File: config.mk
export PLATFORM = asap7
export DESIGN_NAME = updown_counter_param
export DESIGN_NICKNAME = d
export VERILOG_FILES = /design/src/rtl/updown_counter_param.sv
export SDC_FILE = /design/constraint.sdc
export NUM_CORES = 1
export LEC_CHECK = 0
export BUFFER_PORTS_ARGS = -buffer_cell BUFx2_ASAP7_75t_R
export CORE_AREA = 1.5 1.5 5.6 5.8
export CORNER = TC
export CTS_CLUSTER_SIZE = 28
export DETAILED_ROUTE_END_ITERATION = 16
export DIE_AREA = 0 0 7.1 7.3
export GPL_ROUTABILITY_DRIVEN = 0
export HOLD_SLACK_MARGIN = 5.0
export PLACE_DENSITY = 0.53
export SLEW_MARGIN = 10
export SYNTH_ARGS = -nofsm -noshare
export SYNTH_HDL_FRONTEND = slang
export SYNTH_SLANG_ARGS = --single-unit
export TNS_END_PERCENT = 50
File: constraint.sdc
# times in ps, capacitances in fF
create_clock -name clk -period 390 [get_ports clk]
set_input_delay 19.5 -clock clk [delete_from_list [all_inputs] [get_ports clk]]
set_output_delay 19.5 -clock clk [all_outputs]
set_load 1 [all_outputs]
File: src/rtl/updown_counter_param.sv
// Parametrised synchronous up/down counter with wrap or saturate behaviour,
// sync clear, parallel load and registered overflow/underflow pulses.
module updown_counter_param #(
    parameter int WIDTH    = 3,
    parameter int MAX_VAL  = 2**WIDTH-1,
    parameter int STEP     = 1,
    parameter bit SATURATE = 1'b0
) (
    input  logic             clk,
    input  logic             rst,
    input  logic             clr,
    input  logic             load,
    input  logic [WIDTH-1:0] load_val,
    input  logic             en,
    input  logic             up,
    output logic [WIDTH-1:0] q,
    output logic             ovf,
    output logic             udf,
    output logic             at_max,
    output logic             at_zero
);

    localparam logic [WIDTH:0]   MAX_W  = (WIDTH+1)'(MAX_VAL);
    localparam logic [WIDTH:0]   STEP_W = (WIDTH+1)'(STEP);
    localparam logic [WIDTH:0]   MOD_W  = (WIDTH+1)'(MAX_VAL + 1);
    localparam logic [WIDTH:0]   UP_LIM = MAX_W - STEP_W;
    localparam logic [WIDTH-1:0] MAX_Q  = WIDTH'(MAX_VAL);

    logic [WIDTH:0]   q_ext;
    logic [WIDTH:0]   ld_ext;
    logic [WIDTH-1:0] q_nxt;
    logic             ovf_nxt;
    logic             udf_nxt;

    assign q_ext  = {1'b0, q};
    assign ld_ext = {1'b0, load_val};

    // All compares and wrap sums are done one bit wider so q+STEP cannot alias.
    always_comb begin
        q_nxt   = q;
        ovf_nxt = 1'b0;
        udf_nxt = 1'b0;
        if (clr) begin
            q_nxt = '0;
        end else if (load) begin
            q_nxt = (ld_ext > MAX_W) ? MAX_Q : load_val;
        end else if (en) begin
            if (up) begin
                if (q_ext <= UP_LIM) begin
                    q_nxt = WIDTH'(q_ext + STEP_W);
                end else begin
                    q_nxt   = SATURATE ? MAX_Q : WIDTH'(q_ext + STEP_W - MOD_W);
                    ovf_nxt = 1'b1;
                end
            end else begin
                if (q_ext >= STEP_W) begin
                    q_nxt = WIDTH'(q_ext - STEP_W);
                end else begin
                    q_nxt   = SATURATE ? '0 : WIDTH'(q_ext + MOD_W - STEP_W);
                    udf_nxt = 1'b1;
                end
            end
        end
    end

    always_ff @(posedge clk or negedge rst) begin
        if (!rst) begin
            q   <= '0;
            ovf <= 1'b0;
            udf <= 1'b0;
        end else begin
            q   <= q_nxt;
            ovf <= ovf_nxt;
            udf <= udf_nxt;
        end
    end

    assign at_max  = (q == MAX_Q);
    assign at_zero = (q == '0);

endmodule

File: asap7_excerpts/config.mk
# Some lines of asap7/config.mk
# A value set with ?= is a default, which the design's own settings replace.
export DONT_USE_CELLS          = *x1p*_ASAP7* *xp*_ASAP7*
export DONT_USE_CELLS          += SDF* ICG*
export PLACE_DENSITY ?= 0.60
export MIN_ROUTING_LAYER       ?= M2
export MIN_CLK_ROUTING_LAYER   ?= M4
export MAX_ROUTING_LAYER       ?= M7
File: asap7_excerpts/tech.lef
# Some lines of asap7/lef/asap7_tech_1x_201209.lef
LAYER M2
  TYPE ROUTING ;
  DIRECTION HORIZONTAL ;
  WIDTH 0.018 ;
  PITCH 0.045 0.036 ;
END M2
LAYER M3
  TYPE ROUTING ;
  DIRECTION VERTICAL ;
  PITCH 0.036 ;
  WIDTH 0.018 ;
END M3
LAYER M4
  TYPE ROUTING ;
  DIRECTION HORIZONTAL ;
  PITCH 0.048 ;
  WIDTH 0.024 ;
END M4
LAYER M5
  TYPE ROUTING ;
  DIRECTION VERTICAL ;
  PITCH 0.048 ;
  WIDTH 0.024 ;
END M5
LAYER M6
  TYPE ROUTING ;
  DIRECTION HORIZONTAL ;
  PITCH 0.064 ;
  WIDTH 0.032 ;
END M6
LAYER M7
  TYPE ROUTING ;
  DIRECTION VERTICAL ;
  PITCH 0.064 ;
  WIDTH 0.032 ;
  TYPE ROUTING ;
  DIRECTION VERTICAL ;
END M7
# Some lines of asap7/lef/asap7sc7p5t_28_R_1x_220121a.lef
SITE asap7sc7p5t
  CLASS CORE ;
  SIZE 0.054 BY 0.270 ;
END asap7sc7p5t
File: asap7_excerpts/setRC.tcl
# Some lines of asap7/setRC.tcl
# kohm/um and fF/um, for estimates until the routed wires are extracted.
set_layer_rc -layer M2 -resistance 4.62311E-02 -capacitance 1.84542E-01
set_layer_rc -layer M3 -resistance 3.63251E-02 -capacitance 1.53955E-01
set_layer_rc -layer M4 -resistance 2.03083E-02 -capacitance 1.89434E-01
set_layer_rc -layer M5 -resistance 1.93005E-02 -capacitance 1.71593E-01
set_layer_rc -layer M6 -resistance 1.18619E-02 -capacitance 1.76146E-01
set_layer_rc -layer M7 -resistance 1.25311E-02 -capacitance 1.47030E-01
set_wire_rc -signal -resistance 3.23151E-02 -capacitance 1.73323E-01
set_wire_rc -clock -resistance 5.13971E-02 -capacitance 1.44549E-01
File: asap7_excerpts/cells.lib
/* An excerpt, not the whole library; the values are those that the flow read. Cells: for some kinds
   of gate, the type with the most instances after synthesis (run 1). It also covers part of the
   worst setup path after layout (run 1). Delay tables are given for some arcs of that path. Further
   tables are examples, with their first few index points only. All files have the units and
   conditions of the first. Other cells, attributes and tables are omitted. */
/* asap7/lib/NLDM/asap7sc7p5t_INVBUF_RVT_TT_nldm_220122.lib.gz */
library (asap7sc7p5t_INVBUF_RVT_TT_nldm_211120) {
  delay_model : table_lookup;
  capacitive_load_unit (1,ff);
  leakage_power_unit : "1pW";
  time_unit : "1ps";
  voltage_unit : "1V";
  nom_temperature : 25;
  nom_voltage : 0.7;
  operating_conditions (PVT_0P7V_25C) {
    process : 1;
    temperature : 25;
    voltage : 0.7;
  }
  lu_table_template (delay_template_7x7_x1) {
    variable_1 : input_net_transition;
    variable_2 : total_output_net_capacitance;
  }
  cell (BUFx2_ASAP7_75t_R) {
    area : 0.0729;
    pin (Y) {
      direction : output;
      function : "A";
      timing () {
        related_pin : "A";
        timing_sense : positive_unate;
        timing_type : combinational;
        cell_rise (delay_template_7x7_x1) {
          index_1 ("5, 10, 20, 40, 80, 160, 320");
          index_2 ("1.44, 2.88, 5.76, 11.52, 23.04, 46.08, 92.16");
          values ( \
            "17.1391, 20.4947, 26.5415, 38.1179, 60.9729, 106.576, 197.685", \
            "18.9382, 22.2233, 28.3809, 39.8884, 62.7182, 108.327, 199.436", \
            "22.2077, 25.515, 31.5351, 43.0399, 65.9169, 111.526, 202.637", \
            "27.6291, 31.04, 37.1229, 48.6769, 71.4952, 117.088, 208.215", \
            "34.9755, 38.488, 44.615, 56.2311, 79.1033, 124.755, 215.846", \
            "44.65, 48.4698, 54.6971, 66.3408, 89.2373, 135.164, 226.117", \
            "56.8816, 61.3067, 67.9985, 79.7046, 102.412, 148.057, 239.265" \
          );
        }
      }
    }
    pin (A) {
      direction : input;
      capacitance : 0.534279;
    }
  }
  cell (INVx1_ASAP7_75t_R) {
    area : 0.04374;
    leakage_power () {
      value : 51.1588;
    }
    pin (Y) {
      direction : output;
      function : "!A";
    }
    pin (A) {
      direction : input;
      capacitance : 0.619928;
    }
  }
}
/* asap7/lib/NLDM/asap7sc7p5t_SEQ_RVT_TT_nldm_220123.lib */
library (asap7sc7p5t_SEQ_RVT_TT_nldm_220123) {
  power_lut_template (passive_power_template_7x1) {
    variable_1 : input_transition_time;
  }
  cell (DFFASRHQNx1_ASAP7_75t_R) {
    area : 0.37908;
    leakage_power () {
      value : 288.555;
    }
    pin (QN) {
      direction : output;
      function : "IQN";
    }
    pin (CLK) {
      direction : input;
      capacitance : 0.462899;
      internal_power () {
        when : "(!D * !RESETN * !SETN * !QN)";
        rise_power (passive_power_template_7x1) {
          index_1 ("5, 10");
          values ( \
            "0.267014, 0.264108" \
          );
        }
      }
    }
    pin (D) {
      direction : input;
      capacitance : 0.561679;
    }
    pin (RESETN) {
      direction : input;
      capacitance : 0.73979;
    }
    pin (SETN) {
      direction : input;
      capacitance : 1.07945;
    }
    ff (IQN,IQNN) {
      clear : "!SETN";
      clocked_on : "CLK";
      next_state : "!D";
      preset : "!RESETN";
    }
  }
}
/* asap7/lib/NLDM/asap7sc7p5t_SIMPLE_RVT_TT_nldm_211120.lib.gz */
library (asap7sc7p5t_SIMPLE_RVT_TT_nldm_211120) {
  lu_table_template (delay_template_7x7_x1) {
    variable_1 : input_net_transition;
    variable_2 : total_output_net_capacitance;
  }
  cell (AND3x1_ASAP7_75t_R) {
    area : 0.08748;
    leakage_power () {
      value : 100.76;
    }
    pin (Y) {
      direction : output;
      function : "(A * B * C)";
    }
    pin (A) {
      direction : input;
      capacitance : 0.589755;
    }
    pin (B) {
      direction : input;
      capacitance : 0.553015;
    }
    pin (C) {
      direction : input;
      capacitance : 0.55229;
    }
  }
  cell (AND3x2_ASAP7_75t_R) {
    area : 0.10206;
    pin (Y) {
      direction : output;
      function : "(A * B * C)";
      timing () {
        related_pin : "B";
        timing_sense : positive_unate;
        timing_type : combinational;
        cell_rise (delay_template_7x7_x1) {
          index_1 ("5, 10, 20, 40, 80, 160, 320");
          index_2 ("1.44, 2.88, 5.76, 11.52, 23.04, 46.08, 92.16");
          values ( \
            "27.904, 32.1262, 39.1463, 51.4735, 74.7174, 120.482, 211.726", \
            "29.0595, 33.2905, 40.3121, 52.6386, 75.8912, 121.662, 212.906", \
            "31.3807, 35.5937, 42.6091, 54.9426, 78.1903, 123.965, 215.21", \
            "35.785, 40.0174, 47.0362, 59.3252, 82.5819, 128.347, 219.592", \
            "42.7308, 47.1305, 54.3106, 66.9038, 90.23, 136.007, 227.258", \
            "52.5649, 57.1398, 64.5052, 77.1534, 100.608, 146.65, 237.858", \
            "66.2112, 71.3897, 79.162, 92.08, 115.594, 161.449, 252.999" \
          );
        }
      }
    }
    pin (A) {
      direction : input;
      capacitance : 0.590458;
    }
    pin (B) {
      direction : input;
      capacitance : 0.550805;
    }
    pin (C) {
      direction : input;
      capacitance : 0.584114;
    }
  }
}
== Use of the excerpt's cells after synthesis (run 1) ==
Cells by type
  AND3x1: count 6, area 0.525 um2
  DFFASRHQNx1: count 5, area 1.895 um2
  INVx1: count 5, area 0.219 um2
  AND3x2: count 1, area 0.102 um2
  other types (13): count 19, area 1.997 um2
  total: count 36, area 4.738 um2

== Slew, load and delay along the final worst setup path (run 1) ==
Loads are pin plus wire capacitance. Wire resistance can move a delay away from a plain table lookup.
Launch
  kind: flip-flop to output port
  launch clock arrival: 36.1 ps
Arc by arc
  DFFASRHQNx1: arc CLK->QN, edges rise->fall, input wire delay 0.0 ps, input slew 13.0 ps, load capacitance 6.61 fF, cell delay 86.2 ps
  INVx4: arc A->Y, edges fall->rise, input wire delay 1.0 ps, input slew 64.1 ps, load capacitance 2.06 fF, cell delay 16.2 ps
  AND3x2: arc B->Y, edges rise->rise, input wire delay 0.1 ps, input slew 18.3 ps, load capacitance 1.31 fF, cell delay 30.6 ps
  BUFx2: arc A->Y, edges rise->rise, input wire delay 0.1 ps, input slew 13.7 ps, load capacitance 1.29 fF, cell delay 19.8 ps
At the end point
  arrival time: 190.2 ps
  data required time: 370.5 ps
  path slack: 180.3 ps

==> impl_results.md, run 1 <==
- Worst setup EP type: primary output
- Placed instance count: 85
- VDD IR-drop max: 0.00131 V
- First-pass GRT wire length: 180 µm
- Final HPWL from detailed placement: 92.9 µm
- Total Wirelength: 108 µm
- Part of the Yosys area used for sequential elements: 0.400
- Gate Count Post-Synth: 36
- Setup Crit Path Kind: flip-flop to primary output
- Worst Clk Skew: 2.01 ps
- Final min period: 210 ps
- Total vias in the final route: 379
- Clock transition at path regs: 13 ps
- Post-route DRC: 0
- Clk sinks: 5
- Final period utilization: 0.538
- Fin area: 7.32 µm²
- Run status: finished clean
- Worst path required time: 371 ps
- Ports: 16
- Max cap viols: 0
- Worst-Margin Slew: 72.8 ps
- Pre-CTS WS: 188 ps
- Synth top area share: 0.400
- Fin nets: 71
- M2 wire length: 44 µm
- Post-Layout Cell Count: 91
- Final ANT Viol Nets: 0
- Die Y: 7.30 µm
- FMAX: 4770 MHz
- Via density per instance: 4.16
- Initial Utilization: 0.289
- WL M4: 16 µm
- Drt pass-1 iters: 2
- Setup TNS: 0 ps
- Iter 0 DRT Violations: 1
- Die area: 51.8 µm²
- Leak Pwr: 5.04 nW
- Hold Crit Class: input port to asynchronous set/reset pin
- Critical path startpoint category: flip-flop
- Avg Cell Area, Syn: 0.132 µm²
- Max Fanout on Critical Path: 5
- R2R Setup Slk: 186 ps
- Diodes inserted: 0
- Hold Slack: 6.06 ps
- CTS H-tree depth: 1
- Syn Std Cell Area: 4.74 µm²
- Post-CTS Setup Bufs: 0
- Final Setup Violations: 0
- Post-DP Area: 6.88 µm²
- Total core area: 16.4 µm²
- Pwr per Cell Area: 5500 nW/µm²
- Netlist cell types: 17
- CTS max path bufs: 2
- Skew-Pair Late Insertion Delay: 36 ps
- Dominant cell type by area after synthesis: DFFASRHQNx1
- Largest net degree at the start of global routing: 6
- Clock root buffer: BUFx2
- TritonCTS buffer count: 3
- Grt total ovfl: 0
- Most area-consuming cells after synthesis: DFFASRHQNx1 40%, AND3x1 11%, OA21x2 6.5%
- Vias in the first global route: 421
- Arrival time at the worst endpoint: 190 ps
- FP Rows: 15
- Seq cells post-synth: 5
- Die W: 7.10 µm
- Final Max Tran Viols: 0
- Wire per inst: 1.19 µm
- CTS tree: done
- Ys Warns: 1
- Final hold violation count: 0
- Total GRT Usage: 0.0289
- Slew headroom: 0.773
- PortBufs: 15
- Layout Area Growth over Synthesis: 54.4%
- Layout cell share with drive strength beyond 1: 0.541
- Unrepaired setup endpoints after global routing: no
- Final setup margin: 180 ps
- DR WL M3: 39 µm
cell type report:
cell class	instances	area, µm²
Fill cell	100	9.08
Multi-Input combinational cell	22	2.35
Sequential cell	5	1.90
Timing Repair Buffer	17	1.24
Tap cell	30	0.875
Inverter	8	0.452
Clock buffer	4	0.292
Tie cell	5	0.219
registers in the layout, indices dropped and copies added (netlist names):
name and flops:
ovf 1, q 3, udf 1
final timing paths:
path / end / cells after the start / start
max: at_max / 3 / q[0]$_DFFE_PN0P_
min: q[1]$_DFFE_PN0P_ / 3 / rst
max reg2reg: q[1]$_DFFE_PN0P_ / 4 / q[0]$_DFFE_PN0P_
min reg2reg: udf$_DFF_PN0_ / 2 / q[2]$_DFFE_PN0P_
max in group asynchronous: q[2]$_DFFE_PN0P_ / 3 / rst
min in group clk: ovf$_DFF_PN0_ / 2 / up
cell usage after synthesis:
library cell and n:
DFFASRHQNx1 5, INVx2 1, AND2x2 3, XNOR2x2 1, OR3x2 1, AND4x1 2, AND3x1 6, OA21x2 3
NOR3x1 1, XOR2x1 1, AO21x1 1, INVx4 2, OR3x1 1, XNOR2x1 1, TIEHIx1 1, AND3x2 1
INVx1 5
per-layer routing:
metal | vias to the layer above | part of all wire | track usage
M4 | 7 | 0.15 | 0.0260
M3 | 21 | 0.36 | 0.0454
M1 | 158 | - | -
M5 | 0 | 0.074 | 0.0221
M6 | 0 | 0 | 0
M2 | 193 | 0.41 | 0.0521
M7 | - | 0 | 0
report_power, final:
part           internal, W  switching, W  total (W)  leakage, nW
registers        0.0000108    0.00000159  0.0000123        0.760
logic           0.00000635    0.00000485  0.0000112         4.00
clock network    0.0000103    0.00000644  0.0000167        0.273
per-stage QoR:
| step | power (W) | utilization |
|---|---|---|
| after floorplan | 0.0000192 | - |
| after global routing | 0.0000420 | 0.446 |
| after detailed placement | 0.0000235 | 0.420 |
| after global placement | 0.0000235 | 0.420 |
| after CTS | 0.0000404 | 0.446 |
| final | 0.0000402 | 0.446 |
cells by family (layout without fill, tap and decap cells):
family	after synthesis	count (layout)	synth area share
and+or+nand+nor	15	15	0.305
buffers and inverters	8	29	0.0954
DFF	5	5	0.400
AOI/OAI and AO/OA	4	4	0.0831
xor gates and xnor gates	3	3	0.108
other	1	5	0.00923
critical path, stage by stage (launching register included):
cell,delay (ps)
DFFASRHQNx1,86
INVx4,16
AND3x2,31
BUFx2,20
cells in the final DEF (no fill, tap or decap):
cell type / instances
INVx1: 5
INVx4: 2
AND3x1: 6
OR3x2: 1
XNOR2x2: 1
INVx2: 1
NOR3x1: 1
AND4x1: 2
OR3x1: 1
OA21x2: 3
TIEHIx1: 5
AND3x2: 1
AND2x2: 3
AO21x1: 1
XOR2x1: 1
XNOR2x1: 1
DFFASRHQNx1: 5
BUFx2: 21
timing repair:
action                                 4_1_cts  5_1_grt
resized for setup                            0        0
hold buffers                                 2        0
endpoints found under the hold margin        5        0
No activity file was read; power rests on OpenSTA's default activity.
==> run 2, diff against run 1 <==
PLACE_DENSITY = 0.55   (was 0.53)
clock period = 180 ps   (was 390 ps; I/O delays follow)
==> run 2 against run 1 <==
Net effect: register-to-register slack got worse by 200 ps; the flow now finishes with violations (negative setup slack); sequential cell count did not move; clock power rose by 120%; total power rose by 130%; clock skew fell by 0.51 ps; non-clock buffer count rose by 8; worst hold slack improved by 4.7 ps; first-iteration DRC count rose by 100%.
==> impl_results.md, run 2 (synthesis gave the netlist of run 1 again) <==
- Run status: finished, violations left
- Failing checks: negative setup slack
- WL M4: 13 µm (-19%)
- Clk sinks: 5 (unchanged)
- First-pass GRT wire length: 176 µm (-2.2%)
- Final period utilization: 1.06
- Commonest non-fill, non-tap cell in the layout: BUFx2
- Final Setup Violations: 4 (+4)
- Initial Utilization: 0.289 (unchanged)
- Final HPWL from detailed placement: 93.7 µm (+0.86%)
- Ports: 16 (unchanged)
- Max cap viols: 0 (unchanged)
- Reg2reg path depth: 4 (unchanged)
- Number of flip-flops in the largest register: 3 (unchanged)
- Iter 0 DRT Violations: 2 (+1)
- Pwr per Cell Area: 11,400 nW/µm² (+110%)
- Max Fanout on Critical Path: 2 (-3)
- Worst setup EP type: primary output
- Placed instance count: 89 (+4.7%)
- Total Wirelength: 113 µm (+4.6%)
- Final setup margin: -10.0 ps (-190 ps)
- Layout Area Growth over Synthesis: 74.8%
- Final Max Tran Viols: 0 (unchanged)
- Clock transition at path regs: 13 ps (about the same)
- Slew headroom: 0.848 (+0.0752)
- Power, Total: 0.0000944 W (+130%)
- Layout cell share with drive strength beyond 1: 0.594 (+0.0532)
- Leak Pwr: 6.57 nW (+30%)
- CTS H-tree depth: 1 (unchanged)
- Die W: 7.10 µm (unchanged)
- Skew-Pair Late Insertion Delay: 35 ps (about the same)
- Most flops, register: q
- DR WL M3: 51 µm (+31%)
- FP Rows: 15 (unchanged)
- FILL cells: 92 (-8.0%)
- Grt total ovfl: 0 (unchanged)
- Critical path startpoint category: flip-flop
- M2 wire length: 43 µm (-2.3%)
- Pre-CTS WS: -3.86 ps (-192 ps)
- Clock root buffer: BUFx2
- Worst path required time: 171 ps (-199 ps)
- Drt pass-1 iters: 2 (unchanged)
- Arrival time at the worst endpoint: 181 ps (-9 ps)
- Worst Clk Skew: 1.50 ps (-0.509 ps)
- Post-Layout Cell Count: 99 (+8.8%)
- Hold path cells: 3
- Setup Crit Path Kind: flip-flop to primary output
- TritonCTS buffer count: 3 (unchanged)
- CTS tree: done
- Wire per inst: 1.14 µm (-3.8%)
- Die area: 51.8 µm² (unchanged)
- Unrepaired setup endpoints after global routing: yes
- Total GRT Usage: 0.0281 (-0.000842)
- FMAX: 5260 MHz
- VDD IR-drop max: 0.00261 V (+100%)
- Setup TNS: -32.6 ps (-32.6 ps)
- Final ANT Viol Nets: 0 (unchanged)
- Largest net degree at the start of global routing: 6 (unchanged)
- Most frequent cells in the layout: 22 x BUFx2, 6 x AND3x1, 5 x INVx1, 5 x DFFASRHQNx1, 5 x TIEHIx1
- Fin nets: 79 (+11%)
- Total core area: 16.4 µm² (unchanged)
- PortBufs: 15 (unchanged)
- CTS max path bufs: 2 (unchanged)
- Worst-Margin Slew: 48.7 ps (-24.1 ps)
- Vias in the first global route: 423 (+0.48%)
- Diodes inserted: 0 (unchanged)
- Total vias in the final route: 419 (+11%)
- Post-route DRC: 0 (unchanged)
- Final hold violation count: 0 (unchanged)
- Die Y: 7.30 µm (unchanged)
- Top flop regs: q (3), ovf (1), udf (1)
- Final min period: 190 ps
- Via density per instance: 4.23 (+1.6%)
- Hold Crit Class: input port to flip-flop
run 2: changes by cell type in the layout (fill, tap and decap cells not counted), sizes merged:
cell	change
BUF	+8
run 2: through the flow:
stage | utilization | instance area (µm²) | hold slack (ps)
2_1_floorplan | - | 4.91 | -12.2
3_5_place_dp | 0.444 | 7.29 | 6.06
3_3_place_gp | 0.444 | 7.29 | 5.74
4_1_cts | 0.505 | 8.28 | 9.79
5_1_grt | 0.505 | 8.28 | 10.2
6_report | 0.505 | 8.28 | 10.8
run 2: what timing repair did:
action                                 4_1_cts  5_1_grt
gates resized for setup                      5        0
pin swaps                                    3        2
setup buffers                                1        0
hold buffers                                 5        0
setup endpoints to repair                    4        4
endpoints found under the hold margin        7        0
run 2: layout make-up:
type,count,area [µm²],share of cell area
clock buffer,4,0.292,0.0352
inverter,8,0.452,0.0546
multi-input combinational,22,2.45,0.296
sequential,5,1.90,0.229
tap,30,0.875,0.106
tie,5,0.219,0.0264
timing repair buffer,25,2.10,0.254
run 2: layer usage:
| layer | GRT usage | vias to the layer above | share of wire |
|---|---|---|---|
| M7 | 0 | - | 0 |
| M6 | 0 | 0 | 0 |
| M5 | 0.0170 | 0 | 0.035 |
| M4 | 0.0170 | 6 | 0.12 |
| M3 | 0.0549 | 27 | 0.45 |
| M2 | 0.0494 | 212 | 0.38 |
| M1 | - | 174 | - |
run 2: worst paths after layout:
path	end	slack, ps	start
worst max-delay path	at_max	-10	q[1]$_DFFE_PN0P_
worst max register to register	q[2]$_DFFE_PN0P_	-10	q[1]$_DFFE_PN0P_
min in group asynchronous	udf$_DFF_PN0_	13	rst
worst min-delay path	q[0]$_DFFE_PN0P_	11	clr
max in group asynchronous	q[2]$_DFFE_PN0P_	151	rst
worst min register to register	udf$_DFF_PN0_	94	q[2]$_DFFE_PN0P_
run 2: critical path, cell delays in order, from the launching register on:
cell and delay (ps):
DFFASRHQNx1 72, INVx4 14, BUFx6f 17, AND3x4 26, BUFx6f 16
run 2: report_power, final:
part | switching [W] | total, W | internal [W] | leakage [nW]
Combinational | 0.0000137 | 0.0000331 | 0.0000194 | 5.54
Clock | 0.0000139 | 0.0000361 | 0.0000222 | 0.273
Sequential | 0.00000189 | 0.0000252 | 0.0000233 | 0.760
==> run 3, diff against run 2 <==
PLACE_DENSITY = not set   (was 0.55)
PLACE_DENSITY_LB_ADDON = 0.25   (was not set)
SKIP_CTS_REPAIR_TIMING = 1   (was not set)
==> run 3 against run 2 <==
Net effect: utilization down 1.1 points; clock power about the same; final cell count down 2.0%; setup slack worse by 5.4 ps; count of clock-buffer cells in the layout unchanged; critical endpoint is now q[2]$_DFFE_PN0P_; the run still ends with negative setup slack unresolved; final area down 2.1%; largest cell class unchanged; worst hold slack worse by 0.55 ps; routed wire length down 0.88%.
==> impl_results.md, run 3 (synthesis gave the netlist of run 1 again) <==
- Run status: finished, violations left
- Clock network fraction of design power: 0.387 (+0.005)
- Post-route DRC: 0 (unchanged)
- Worst Clk Skew: 2.20 ps (+0.693 ps)
- Worst-Margin Slew: 48.6 ps (-0.105 ps)
- Critical path startpoint category: flip-flop
- Crit. Startpoint: q[1]$_DFFE_PN0P_
- TritonCTS buffer count: 3 (unchanged)
- Worst path required time: 198 ps (+27 ps)
- Worst setup EP type: flip-flop
- CTS H-tree depth: 1 (unchanged)
- Top flop regs: q (3), ovf (1), udf (1)
- Pwr per Cell Area: 11,400 nW/µm² (+0.17%)
- First-pass GRT wire length: 177 µm (+0.57%)
- Max cap viols: 0 (unchanged)
- Ports: 16 (unchanged)
- Busiest grt layer: M2
- Grt total ovfl: 0 (unchanged)
- Multi-input gate area: 2.45 µm² (unchanged)
- Total core area: 16.4 µm² (unchanged)
- Failing checks: negative setup slack
- VDD IR-drop max: 0.00203 V (-22%)
- Clock transition at path regs: 13 ps (about the same)
- FF-to-FF End: q[2]$_DFFE_PN0P_
- Final setup margin: -15.4 ps (-5.40 ps)
- Clk sinks: 5 (unchanged)
- GRT M3 Usage: 0.0435 (-0.0113)
- Hold path cells: 3 (unchanged)
- Reg2reg path depth: 4 (unchanged)
- FMAX: 5120 MHz (-2.8%)
- FILL cells: 93 (+1.1%)
- Critical Path End: q[2]$_DFFE_PN0P_
- Sequential share of power: 0.273 (+0.006)
- Final HPWL from detailed placement: 92.7 µm (-1.1%)
- Fin area: 8.11 µm² (-2.1%)
- R2R Setup Slk: -15 ps (-6 ps)
- Arrival time at the worst endpoint: 213 ps (+32 ps)
- CTS tree: done
- Post-Layout Cell Count: 97 (-2.0%)
- Unrepaired setup endpoints after global routing: yes
- Register area: 1.90 µm² (unchanged)
- Final hold violation count: 0 (unchanged)
- Max Fanout on Critical Path: 3 (+1)
- Iter 0 DRT Violations: 0 (-2)
- Die Y: 7.30 µm (unchanged)
- Hold Crit Class: input port to flip-flop
- Final ANT Viol Nets: 0 (unchanged)
- Sw Share: 0.312 (+0.000368)
- Initial Utilization: 0.289 (unchanged)
- Die area: 51.8 µm² (unchanged)
- P_sw: 0.0000289 W (-1.8%)
- Setup Crit Path Kind: flip-flop to flip-flop
- Layout Area Growth over Synthesis: 71.1%
- Clock root buffer: BUFx2
- Final min period: 195 ps (+5.40 ps)
- Post-DP Area: 7.12 µm² (-2.4%)
- Setup TNS: -32.1 ps (+0.534 ps)
- FP Rows: 15 (unchanged)
- Commonest non-fill, non-tap cell in the layout: BUFx2
- Final Setup Violations: 3 (-1)
- Vias in the first global route: 391 (-7.6%)
- GRT M4 Usage: 0.0211 (+0.00406)
- Slew headroom: 0.848 (about the same)
- Number of flip-flops in the largest register: 3 (unchanged)
- Final Max Tran Viols: 0 (unchanged)
- R2R Path Start: q[1]$_DFFE_PN0P_
- Layout cell share with drive strength beyond 1: 0.582 (-0.0121)
- Fin nets: 77 (-2.5%)
- Wire per inst: 1.15 µm (+1.2%)
- Total Wirelength: 112 µm (-0.88%)
- CTS max path bufs: 2 (unchanged)
- Placed instance count: 87 (-2.2%)
- Final period utilization: 1.09 (+0.0300)
- Drt pass-1 iters: 1 (-1)
- Total GRT Usage: 0.0283 (+0.000279)
- Most flops, register: q
- Total vias in the final route: 443 (+5.7%)
- Skew-Pair Late Insertion Delay: 36 ps (about the same)
- Hold Slack: 10.2 ps (-0.554 ps)
- Leak Pwr: 6.31 nW (-4.0%)
- Largest net degree at the start of global routing: 6 (unchanged)
- Via density per instance: 4.57 (+7.9%)
- Die W: 7.10 µm (unchanged)
- Comb power frac: 0.339 (-0.012)
- Util after Layout: 0.494 (-0.0107)
- Most frequent cells in the layout: 22 x BUFx2, 6 x AND3x1, 5 x INVx1, 5 x DFFASRHQNx1, 5 x TIEHIx1
- Int Power: 0.0000637 W (-2.0%)
- PortBufs: 15 (unchanged)
- Grt M2 use: 0.0557 (+0.00631)
- Diodes inserted: 0 (unchanged)
## run 3: cell count changes in the layout (fill, tap and decap cells not counted)
cell,delta
BUFx3,-2
## run 3: power by group through the flow
stage	clock network [W]	registers, W	logic (W)
2_1_floorplan	0	0.0000267	0.0000148
4_1_cts	0.0000359	0.0000257	0.0000270
5_1_grt	0.0000376	0.0000254	0.0000329
3_3_place_gp	0	0.0000260	0.0000270
3_5_place_dp	0	0.0000261	0.0000269
6_report	0.0000359	0.0000253	0.0000314
## run 3: metal layers
metal,wire (µm),up-vias,part of all wire
M7,0,-,0
M6,0,0,0
M5,6,0,0.054
M4,14,6,0.13
M3,46,29,0.41
M2,45,237,0.40
M1,-,171,-
## run 3: cell type report
class / instances / share of cell area
repair buffers: 23 / 0.237
inverters: 8 / 0.0558
tie cells: 5 / 0.0270
clock buffers: 4 / 0.0360
well taps: 30 / 0.108
multi-input cells: 22 / 0.302
flip-flops and latches: 5 / 0.234
## run 3: per-stage QoR
step | power (W) | worst slack [ps]
after global routing | 0.0000959 | -17.4
after floorplan | 0.0000415 | -14.1
final | 0.0000926 | -15.4
after global placement | 0.0000529 | -6.53
after detailed placement | 0.0000530 | -8.06
after CTS | 0.0000886 | -28.1
## run 3: worst min path at each step
stage	start	end	slack, ps
after floorplan	rst	ovf$_DFF_PN0_	-12
after global placement	rst	udf$_DFF_PN0_	6
after detailed placement	rst	udf$_DFF_PN0_	6
after CTS	rst	udf$_DFF_PN0_	-34
after global routing	load_val[1]	q[1]$_DFFE_PN0P_	10
final	clr	q[0]$_DFFE_PN0P_	10
## run 3: critical path, stage by stage (launching register included)
cell and delay [ps]:
DFFASRHQNx1 72, BUFx3 28, AND4x1 36, OA21x2 25, OR3x2 15
